## config.mk

```make
export PLATFORM = asap7
export DESIGN_NAME = sblk_pipe
export DESIGN_NICKNAME = d
export VERILOG_FILES = /design/src/rtl/sblk_pipe.sv
export SDC_FILE = /design/constraint.sdc
export NUM_CORES = 1
export LEC_CHECK = 0
export CORE_ASPECT_RATIO = 1.25
export CORE_MARGIN = 1.2
export CORE_UTILIZATION = 48
export CORNER = TC
export CTS_BUF_LIST = BUFx4_ASAP7_75t_R BUFx8_ASAP7_75t_R
export DETAILED_ROUTE_END_ITERATION = 16
export DONT_BUFFER_PORTS = 1
export PLACE_DENSITY = 0.65
export SYNTH_ARGS = -nofsm -noshare
export SYNTH_HDL_FRONTEND = slang
export SYNTH_SLANG_ARGS = --single-unit
export TNS_END_PERCENT = 1
```

## constraint.sdc

```tcl
# times in ps, capacitances in fF
create_clock -name clk -period 240 [get_ports clk]
set_clock_uncertainty 10 [all_clocks]
set_input_delay 48 -clock clk [delete_from_list [all_inputs] [get_ports clk]]
set_output_delay 48 -clock clk [all_outputs]
set_load 3 [all_outputs]
```

## src/rtl/sblk_pipe.sv

```systemverilog
// -----------------------------------------------------------------------------
// sblk_pipe
//   Generic aligned delay line. Stage 0 combines operands a and b with a
//   bitwise function selected by MODE. The result then travels through DEPTH
//   registered stages. Each stage carries its own valid bit. The pipeline
//   can be stalled (en=0) or cleared synchronously (flush=1), and it reports
//   how many stages currently hold a valid word.
//
//   Parameters
//     WIDTH  data width of a, b and q
//     DEPTH  number of register stages (>= 1)
//     MODE   stage-0 function: 0 a&b, 1 a|b, 2 a^b, 3 a (b ignored)
//     CW     width of count, derived from DEPTH
//
//   Ports
//     clk       in   rising-edge clock
//     rst_n     in   asynchronous active-low reset
//     a, b      in   operands, WIDTH bits
//     in_valid  in   operands valid this cycle
//     en        in   advance the pipeline; 0 holds all state
//     flush     in   synchronous clear of every stage (wins over en)
//     q         out  last-stage data, forced to 0 when not valid
//     q_valid   out  last-stage valid
//     count     out  number of stages holding valid data
// -----------------------------------------------------------------------------
module sblk_pipe #(
  parameter  int WIDTH = 8,
  parameter  int DEPTH = 2,
  parameter  int MODE  = 0,
  localparam int CW    = $clog2(DEPTH + 1)
) (
  input  logic             clk,
  input  logic             rst_n,
  input  logic [WIDTH-1:0] a,
  input  logic [WIDTH-1:0] b,
  input  logic             in_valid,
  input  logic             en,
  input  logic             flush,
  output logic [WIDTH-1:0] q,
  output logic             q_valid,
  output logic [CW-1:0]    count
);

  logic [WIDTH-1:0] data_q [DEPTH];
  logic [WIDTH-1:0] data_d [DEPTH];
  logic [DEPTH-1:0] valid_q;
  logic [DEPTH-1:0] valid_d;
  logic [CW-1:0]    count_q;
  logic [CW-1:0]    count_d;
  logic [WIDTH-1:0] f;

  // The stage-0 function is purely bitwise, so there are no carries and the
  // width does not grow.
  always_comb begin
    case (MODE)
      0:       f = a & b;
      1:       f = a | b;
      2:       f = a ^ b;
      default: f = a;
    endcase
  end

  always_comb begin
    // NOTE: every next-state signal gets a default first, so that no path
    // leaves one unassigned and no latch is inferred.
    data_d  = data_q;
    valid_d = valid_q;
    count_d = count_q;

    if (flush) begin
      for (int i = 0; i < DEPTH; i++) begin
        data_d[i] = '0;
      end
      valid_d = '0;
      count_d = '0;
    end else if (en) begin
      // Words that are not valid are loaded as zero. This keeps q at 0
      // whenever q_valid is low, with no masking needed at the output.
      data_d[0]  = in_valid ? f : '0;
      valid_d[0] = in_valid;
      for (int i = 1; i < DEPTH; i++) begin
        data_d[i]  = data_q[i-1];
        valid_d[i] = valid_q[i-1];
      end
      // One word may enter and one may leave on the same edge. When the
      // pipeline is full and a word enters, the last stage is necessarily
      // valid and leaves, so count never goes past DEPTH. When count is 0,
      // nothing leaves, so count never drops below 0.
      count_d = count_q + CW'(in_valid) - CW'(valid_q[DEPTH-1]);
    end
  end

  // NOTE: the stage array is reset along with the valid bits, because an
  // asynchronous reset must clear in-flight data. It must not only
  // invalidate that data.
  always_ff @(posedge clk or negedge rst_n) begin
    if (!rst_n) begin
      for (int i = 0; i < DEPTH; i++) begin
        data_q[i] <= '0;
      end
      valid_q <= '0;
      count_q <= '0;
    end else begin
      // NOTE: state uses non-blocking assignments, so every stage samples
      // the value its predecessor held before this edge.
      for (int i = 0; i < DEPTH; i++) begin
        data_q[i] <= data_d[i];
      end
      valid_q <= valid_d;
      count_q <= count_d;
    end
  end

  assign q       = data_q[DEPTH-1];
  assign q_valid = valid_q[DEPTH-1];
  assign count   = count_q;

endmodule

```

Yosys cells after proc, flatten, opt, wreduce, memory -nomap -nowiden

Index checks and enable logic that the tools add are counted.

Shifts and indexed selects: 0
Multipliers: 0
Reductions and logical operators: 1
Bitwise gates (word level): 1
Eq/ne operators: 0
Magnitude comparators: 0
Muxes and demuxes: 7
Add/subtract/negate cells: 2
Div/mod/pow operators: 0

Operator list:

| operator                  | number |
|---|---|
| 2-to-1 mux 16 bit         | 2 |
| AND 8 bit                 | 1 |
| 2-to-1 mux 2 bit          | 4 |
| 2-to-1 mux 8 bit          | 1 |
| adder 2 x 1 -> 2 bit      | 1 |
| nonzero test 2 bit        | 1 |
| subtractor 2 x 1 -> 2 bit | 1 |

Input port bits: 21
Output and inout port bits: 11
Bits in latches: 0
Memories kept: 0
Logic and storage cells: 15
RAM bits: 0
Register bits after elaboration: 20
ROM bits: 0

Depth between registers and ports, before layout

Gate-level depths: netlist of the first run.

Word-level depth: 4
Gate-level depth with buffers: 4
Mapped depth without buffers: 4

Least setup slack after synthesis of the first run

No wires, ideal clock.

Kind: reg-to-reg
Start point: register count_q[0], in the netlist count[0]
End point: register count_q[1], in the netlist count[1]
Path buffers: 0
Data arrival time: 173.1 ps
Stages on the path, launching flop included: 5
Setup slack: 37.0 ps
Period minus slack after synthesis: 203.0 ps
Required time: 210.1 ps
Cell sequence: DFFASRHQNx1 INVx2 AND4x1 OR3x1 AND3x2

Word-level cells in the longest chain between the ends: 4

Ends and longest elaborated chain:

| element                   | line | text |
|---|---|---|
| start: declaration        | 48   | `logic [CW-1:0] count_q;` |
| start signal: assignment  | 110  | `count_q <= count_d;` |
| adder 2 x 1 -> 2 bit      | 89   | `count_d = count_q + CW'(in_valid) - CW'(valid_q[DEPTH-1]);` |
| subtractor 2 x 1 -> 2 bit | 89   |  |
| 2-to-1 mux 2 bit          | 76   | `end else if (en) begin` |
| 2-to-1 mux 2 bit          | 70   | `if (flush) begin` |

Every way passes these cells. The select of a mux whose other input is x is not followed.
A chain may end at the register's enable or synchronous reset.

Worst setup path in the final report of the first run

Ends and elaborated chain as after synthesis.

==> impl_metrics.tcl, run 1 <==
set metrics [dict create \
    netlist_area_sq_um 14.87 \
    fin_crit_sh 0.8844 \
    setup_violations 0 \
    finalHoldViolCount 0 \
    die_w_um 7.378 \
    r2r_end "count[1]" \
    synth-seq-area-share 0.5098 \
    holdPathStages 2 \
    drtIter0Drc 24 \
    cp_num_buf_inv 1 \
    wl_per_cell_um 1.437 \
    p_total_uw 146.4 \
    clock_path_buffers 2 \
    nets 136 \
    grtUsageTotal 0.04592 \
    outcome "finished clean" \
    synth-seq-cells 20 \
    cts.sinks 20 \
    core_sq_um 29.19 \
    synthTopCellsByArea "DFFASRHQNx1 51%, OA211x2 7.8%, AND4x1 6.9%" \
    cp.required_ps 267 \
    grt_overflow_total 0 \
    end_kind "register" \
    area_growth_pct 9.801 \
    postCtsSetupBuffers 0 \
    crit_family "simple AND/OR/NAND/NOR gates" \
    finalMaxSlewViolations 0 \
    final_period_minus_worst_setup_slack_ps 212.3 \
    worstPathCellList "INVx2 > AND4x1 > OR3x1 > AND3x2" \
    min_path_type "input port to register" \
    p_per_area_nw_per_um2 8967 \
    htreeDepth 1 \
    grt_pass1_vias 815 \
    wirelength_um 227 \
    reg2reg_slack_ps 28 \
    clock_latency_ps 52 \
    initial_utilization 0.5095 \
    dp_hpwl_um 169.1 \
    arrival_ps 239 \
    yosys.cell_types.count 18 \
    crit_slowest_cell "DFFASRHQNx1" \
    cts_resized 0 \
    port_buffers 0 \
    synthCells 103 \
    timing.hold.worst.start "en" \
    grt_pass1_wl_um 363 \
    netlist.area_leader.share 0.5098 \
    path_class "register to register" \
    vias_per_cell 5.589 \
    final_layout_size_suffix_gt1_frac 0.2632 \
    power_leakage_nw 9.150 \
    worstHoldEndpoint "count[0]" \
    vdd_ir_drop_max_uv 5243 \
    first_pass_iters 2 \
    syn_avg_cell_area_sq_um 0.1444 \
    vias 883 \
    tns_ps 0 \
    tightestPinTransition_ps 119.4 \
    critPathLaunchType "register" \
    drcViolationCount 0 \
    clk_pin_slew_ps 22 \
    cts_buffers 3 \
    die_area_sq_um 63.62 \
    final_cell_mix "20 x DFFASRHQNx1, 20 x TIEHIx1, 12 x INVx1" \
    rows 22 \
    synth_top_cell_by_area "DFFASRHQNx1" \
    r2r-start "count[0]" \
    tritoncts "done" \
    reg2reg_depth 4 \
    maxCapViolations 0 \
    pin_count 32 \
    grt_max_degree 41 \
    ant_nets 0 \
    slew-limit-headroom 0.6269 \
    root_buffer "BUFx4" \
    fmax_mhz 4711 \
    chipHeight_um 8.623 \
    antenna_cells 0 \
    rsz0062_at_grt "false" \
    crit_fanout 4 \
    cpPeakStageDelay_ps 77 \
    synth_warnings 1 \
    gp_congestion 0.4675 \
]
==> routing by layer <==
layer	part of all wire	up-vias	GRT usage	wire, um
M3	0.40	57	0.07139	91
M1	-	334	-	-
M4	0.15	22	0.03491	35
M2	0.36	470	0.09701	82
M6	0	0	0	0
M5	0.079	0	0.02894	18
M7	0	-	0	0
==> cell families after synthesis <==
kind of cell,count (synthesis),synth area share
AOI/OAI and AO/OA,21,0.1559
other,1,0.002941
xor gates and xnor gates,1,0.01078
buffers and inverters,29,0.1275
and+or+nand+nor,31,0.1931
DFF,20,0.5098
==> cells in the mapped netlist <==
cell         number
OA211x2          10
NOR2x1            8
BUFx2            12
AOI21x1           1
TIEHIx1           1
OA21x2            9
DFFASRHQNx1      20
BUFx3             1
INVx1            12
AND3x1            1
OR3x1             1
INVx2             2
AND4x1           10
OAI21x1           1
NAND2x1          10
AND3x2            1
XNOR2x2           1
BUFx6f            2
==> worst max path at each step <==
stage	to	start	slack [ps]	cells after the start
2_1_floorplan	count[1]	count[0]	37	4
3_3_place_gp	count[1]	count[0]	31	4
3_5_place_dp	count[1]	count[0]	28	4
4_1_cts	count[0]	count[0]	29	1
5_1_grt	count[1]	count[0]	22	4
6_report	count[1]	count[0]	28	4
==> cell type report <==
class | instances | area (sq um)
inverter | 14 | 0.6415
multi-input combinational | 53 | 5.351
sequential | 20 | 7.582
tap | 44 | 1.283
fill | 164 | 12.86
clock inverter | 1 | 0.07290
clock buffer | 3 | 0.3062
timing repair buffer | 3 | 0.2187
tie | 20 | 0.8748
==> power by group <==
part           switching (mW)  internal (mW)
Clock                  0.0306         0.0244
Sequential            0.00267         0.0660
Combinational          0.0139        0.00883
==> flip-flops by register name (all words and copies together), names as in the netlist <==
signal and count:
count 2, data_q 8, q 8, valid_q 2
==> stage by stage <==
stage	cells	util	hold slack (ps)	worst slack, ps	area, sq um
2_1_floorplan	122	-	16.84	36.99	15.70
3_3_place_gp	151	0.5390	17.24	31.38	15.73
3_5_place_dp	151	0.5390	17.15	28.08	15.73
4_1_cts	157	0.5569	0.8008	28.59	16.26
5_1_grt	158	0.5594	0.3238	22.45	16.33
6_report	158	0.5594	1.757	27.74	16.33
==> timing repair <==
action / 4_1_cts / 5_1_grt
endpoints found under the hold margin: 20 / 2
hold buffers: 2 / 1
setup endpoints to repair: 0 / 0
No activity file was read; power rests on OpenSTA's default activity.
==> run 2: changes to the inputs <==
--- a/config.mk
+++ b/config.mk
@@ -12,7 +12,7 @@
 export CTS_BUF_LIST = BUFx4_ASAP7_75t_R BUFx8_ASAP7_75t_R
 export DETAILED_ROUTE_END_ITERATION = 16
 export DONT_BUFFER_PORTS = 1
-export PLACE_DENSITY = 0.65
+export PLACE_DENSITY = 0.61
 export SYNTH_ARGS = -nofsm -noshare
 export SYNTH_HDL_FRONTEND = slang
 export SYNTH_SLANG_ARGS = --single-unit
==> impl_metrics.tcl, run 2 (same netlist as run 1, synthesis figures left out) <==
set metrics [dict create \
    outcome "finished clean" \
    arrival_ps 153 \
    cpPeakStageDelay_ps 77 \
    drtIter0Drc 37 \
    die_w_um 7.378 \
    grt_pass1_vias 851 \
    n_fill_cell 159 \
    tightestPinTransition_ps 124.9 \
    grtUsageTotal 0.04957 \
    cp_num_buf_inv 1 \
    reg2reg_slack_ps 29 \
    rows 22 \
    initial_utilization 0.5095 \
    first_pass_iters 2 \
    fin_area_sq_um 16.50 \
    rsz0062_at_grt "false" \
    antenna_cells 0 \
    port_buffers 0 \
    wl_per_cell_um 1.585 \
    final_cell_mix "20 x DFFASRHQNx1, 20 x TIEHIx1, 12 x INVx1" \
    holdPathStages 2 \
    worstPathCellList "INVx2" \
    drcViolationCount 0 \
    final_period_minus_worst_setup_slack_ps 211.5 \
    r2r-start "count[0]" \
    cts.sinks 20 \
    setup_violations 0 \
    final_layout_size_suffix_gt1_frac 0.2696 \
    end_kind "output port" \
    nets 137 \
    cts_buffers 3 \
    path_class "register to output port" \
    grt_overflow_total 0 \
    chipHeight_um 8.623 \
    die_area_sq_um 63.62 \
    postCtsSetupBuffers 0 \
    reg2reg_depth 4 \
    grt_max_degree 40 \
    finalMaxSlewViolations 0 \
    core_sq_um 29.19 \
    slew-limit-headroom 0.6097 \
    clock_path_buffers 2 \
    dp_hpwl_um 168.4 \
    clock_latency_ps 52 \
    root_buffer "BUFx4" \
    crit_slowest_cell "DFFASRHQNx1" \
    worstHoldEndpoint "count[0]" \
    fmax_mhz 4729 \
    cts_resized 0 \
    finalHoldViolCount 0 \
    min_path_type "input port to register" \
    htreeDepth 1 \
    fin_crit_sh 0.8812 \
    wirelength_um 252 \
    pin_count 32 \
    clk_pin_slew_ps 22 \
    vias 871 \
    area_growth_pct 10.98 \
    critPathLaunchType "register" \
    grt_pass1_wl_um 399 \
    crit_fanout 4 \
    vdd_ir_drop_max_uv 4153 \
    tns_ps 0 \
    r2r_end "count[1]" \
    maxCapViolations 0 \
    dpl-instance-area_sq_um 15.73 \
    crit_family "flip-flops" \
    power_leakage_nw 9.380 \
    tritoncts "done" \
    cp.required_ps 182 \
    p_per_area_nw_per_um2 9697 \
    timing.hold.worst.start "en" \
    vias_per_cell 5.478 \
    ant_nets 0 \
    gp_congestion 0.4679 \
]
[run 2: changes by cell type in the layout (fill, tap and decap cells not counted), sizes merged]
cell | previous run | this run
INV | 15 | 14
BUF | 6 | 8
[run 2: layout make-up]
| class | count | area, sq um | share of cell area |
|---|---|---|---|
| multi-input combinational | 53 | 5.351 | 0.3242 |
| timing repair buffer | 4 | 0.2916 | 0.01767 |
| tap | 44 | 1.283 | 0.07774 |
| inverter | 14 | 0.6415 | 0.03887 |
| sequential | 20 | 7.582 | 0.4594 |
| clock buffer | 4 | 0.4811 | 0.02915 |
| tie | 20 | 0.8748 | 0.05300 |
[run 2: worst max path at each step]
| stage | start | endpoint | cells past startpoint |
|---|---|---|---|
| 4_1_cts | count[0] | count[0] | 1 |
| 5_1_grt | count[0] | count[1] | 4 |
| 3_5_place_dp | count[0] | count[1] | 4 |
| 3_3_place_gp | count[0] | count[1] | 4 |
| 6_report | count[0] | count[0] | 1 |
| 2_1_floorplan | count[0] | count[1] | 4 |
[run 2: routing by layer]
layer / vias up / GRT usage / part of all wire / wire length [um]
M7: - / 0 / 0 / 0
M6: 0 / 0 / 0 / 0
M5: 0 / 0.02572 / 0.063 / 16
M4: 17 / 0.02875 / 0.11 / 28
M3: 53 / 0.08433 / 0.43 / 108
M2: 465 / 0.1086 / 0.39 / 99
M1: 336 / - / - / -
[run 2: power breakdown]
part	internal, mW	switching [mW]	leakage, nW
logic	0.00907	0.0145	5.79
registers	0.0659	0.00274	2.99
clock network	0.0366	0.0312	0.597
total	0.112	0.0484	9.38
[run 2: repair_timing]
action	in CTS	in global routing
hold buffers	3	1
endpoints found under the setup margin	0	0
endpoints found under the hold margin	22	4
[run 2: per-stage QoR]
stage	hold slack, ps	total power [mW]	setup slack, ps	cells	util
after global routing	0.9923	0.1658	22.94	159	0.5654
after CTS	0.4900	0.1598	28.03	158	0.5629
after floorplan	16.84	0.09740	36.99	122	-
after global placement	17.22	0.09063	30.93	151	0.5390
after detailed placement	17.30	0.09087	27.57	151	0.5390
final	0.7268	0.1600	28.52	159	0.5654
==> run 3: changes to the inputs <==
--- a/config.mk
+++ b/config.mk
@@ -5,6 +5,7 @@
 export SDC_FILE = /design/constraint.sdc
 export NUM_CORES = 1
 export LEC_CHECK = 0
+export ABC_AREA = 1
 export CORE_ASPECT_RATIO = 1.25
 export CORE_MARGIN = 1.2
 export CORE_UTILIZATION = 48
==> impl_metrics.tcl, run 3 <==
set metrics [dict create \
    outcome "finished clean" \
    clock_latency_ps 52 \
    grt_pass1_vias 883 \
    gp_congestion 0.4578 \
    area_growth_pct 15.76 \
    p_sw_frac 0.3166 \
    drcViolationCount 0 \
    rsz0062_at_grt "false" \
    p_per_area_nw_per_um2 9207 \
    antenna_cells 0 \
    tns_ps 0 \
    tightestPinTransition_ps 86.54 \
    slew-limit-headroom 0.7296 \
    dp.cells 148 \
    yosys.cell_types.count 18 \
    seq_area_sq_um 7.582 \
    n_fill_cell 156 \
    synth-seq-cells 20 \
    synthCells 96 \
    path_class "register to output port" \
    cp_num_buf_inv 1 \
    initial_utilization 0.5000 \
    final_period_minus_worst_setup_slack_ps 221.4 \
    dp_hpwl_um 178.3 \
    intPower_uw 105.1 \
    grt_pass1_wl_um 391 \
    cts_buffers 3 \
    port_buffers 0 \
    grtUsageTotal 0.05251 \
    wl_per_cell_um 1.535 \
    finalHoldViolCount 0 \
    rows 22 \
    first_pass_iters 2 \
    vias_per_cell 5.610 \
    arrival_ps 163 \
    pwr-share-seq 0.405 \
    synth_most_common_cell "DFFASRHQNx1" \
    fmax_mhz 4517 \
    vias 892 \
    die_area_sq_um 62.30 \
    cpPeakStageDelay_ps 87 \
    worstPathCellList "INVx3" \
    root_buffer "BUFx4" \
    maxCapViolations 0 \
    multi_input_area_sq_um 4.870 \
    pin_count 32 \
    power_frac_comb 0.158 \
    vdd_ir_drop_max_uv 4333 \
    synthTopCellsByArea "DFFASRHQNx1 53%, AO22x2 7.1%, AO32x1 6.5%" \
    clk_pin_slew_ps 23 \
    p_total_uw 153.8 \
    cts.sinks 20 \
    crit_fanout 4 \
    nets 137 \
    synth-seq-area-share 0.5253 \
    async_reset_ff_frac 1.000 \
    synth_top_cell_by_area "DFFASRHQNx1" \
    crit_family "flip-flops" \
    finalMaxSlewViolations 0 \
    drtIter0Drc 28 \
    min_path_type "input port to register" \
    grt_overflow_total 0 \
    ant_nets 0 \
    htreeDepth 1 \
    netlist_area_sq_um 14.43 \
    tritoncts "done" \
    setup_violations 0 \
    clock_power_share 0.437 \
    power_leakage_nw 9.850 \
    clock_path_buffers 2 \
    worst_slack_ps 18.61 \
    crit_slowest_cell "DFFASRHQNx1" \
    netlist_top_cells_count "20 x DFFASRHQNx1, 19 x INVx1, 9 x BUFx2, 8 x AND2x2, 8 x AO32x1" \
    grt_max_degree 21 \
    wirelength_um 244 \
    core_sq_um 28.87 \
    chipHeight_um 8.530 \
    synth-main-ff-cell "DFFASRHQNx1" \
    fin_cells 159 \
    die_w_um 7.304 \
    final_cell_mix "20 x DFFASRHQNx1, 20 x TIEHIx1, 19 x INVx1, 8 x AND2x2, 8 x AO32x1" \
    critPathLaunchType "register" \
    fin_crit_sh 0.9225 \
    postLayoutCoreUtil 0.5788 \
    end_kind "output port" \
    cp.required_ps 182 \
    dp_slack_ps 28.37 \
    p_switching_uw 48.70 \
    synth_warnings 1 \
    netlist.area_leader.share 0.5253 \
    final_layout_size_suffix_gt1_frac 0.2870 \
    syn_avg_cell_area_sq_um 0.1504 \
]
[run 3: cell count changes after synthesis, moves of 8 or more]
cell / delta
AND4x1: -10
OA211x2: -10
OA21x2: -9
AND2x2: +8
AO32x1: +8
NOR2x1: -8
[run 3: cell type report]
type / count / share of cell area
Sequential cell: 20 / 0.4538
Timing Repair Buffer: 7 / 0.03054
Tie cell: 20 / 0.05236
Clock buffer: 4 / 0.02880
Multi-Input combinational cell: 41 / 0.2914
Tap cell: 44 / 0.07679
Inverter: 23 / 0.06632
[run 3: timing repair]
item,4_1_cts,5_1_grt
hold endpoints to repair,33,1
hold buffers,6,1
resized for setup,0,0
setup buffers,0,0
[run 3: power by group through the flow]
stage | Sequential, mW | Combinational (mW) | Clock (mW)
global placement | 0.0641 | 0.0195 | 0
finish | 0.0623 | 0.0243 | 0.0672
floorplan | 0.0639 | 0.0201 | 0
CTS | 0.0623 | 0.0240 | 0.0674
global route | 0.0624 | 0.0259 | 0.0718
detailed placement | 0.0641 | 0.0198 | 0
[run 3: metal layers]
| layer | vias to the layer above | routed length [um] | share of wire | global-route usage |
|---|---|---|---|---|
| M3 | 49 | 111 | 0.45 | 0.09486 |
| M6 | 0 | 0 | 0 | 0 |
| M7 | - | 0 | 0 | 0 |
| M4 | 24 | 21 | 0.086 | 0.02483 |
| M1 | 316 | - | - | - |
| M2 | 503 | 82 | 0.34 | 0.1006 |
| M5 | 0 | 28 | 0.11 | 0.04173 |
[run 3: stage by stage]
stage          instance area (sq um)  hold slack, ps
2_1_floorplan                  15.27           16.84
3_3_place_gp                   15.72           17.23
3_5_place_dp                   15.72           17.24
4_1_cts                        16.64           1.239
5_1_grt                        16.71           4.089
6_report                       16.71           6.243
[run 3: path summary, 6_finish.rpt]
path	start	to	slack, ps	cells after the start
setup / recovery	count[0]	count[0]	19	1
hold / removal	b[5]	data_q[13]	6	2
setup reg to reg	count[0]	count[1]	35	4
hold reg to reg	q[7]	q[7]	46	1
max in group asynchronous	rst_n	data_q[9]	189	2
min in group asynchronous	rst_n	q[7]	9	2
[run 3: cells by family after synthesis]
| family | count (synthesis) | synth area share |
|---|---|---|
| other cells | 1 | 0.003030 |
| buf+inv | 34 | 0.1343 |
| xor+xnor | 3 | 0.03535 |
| compound gates | 21 | 0.1859 |
| flops | 20 | 0.5253 |
| simple gates | 17 | 0.1162 |
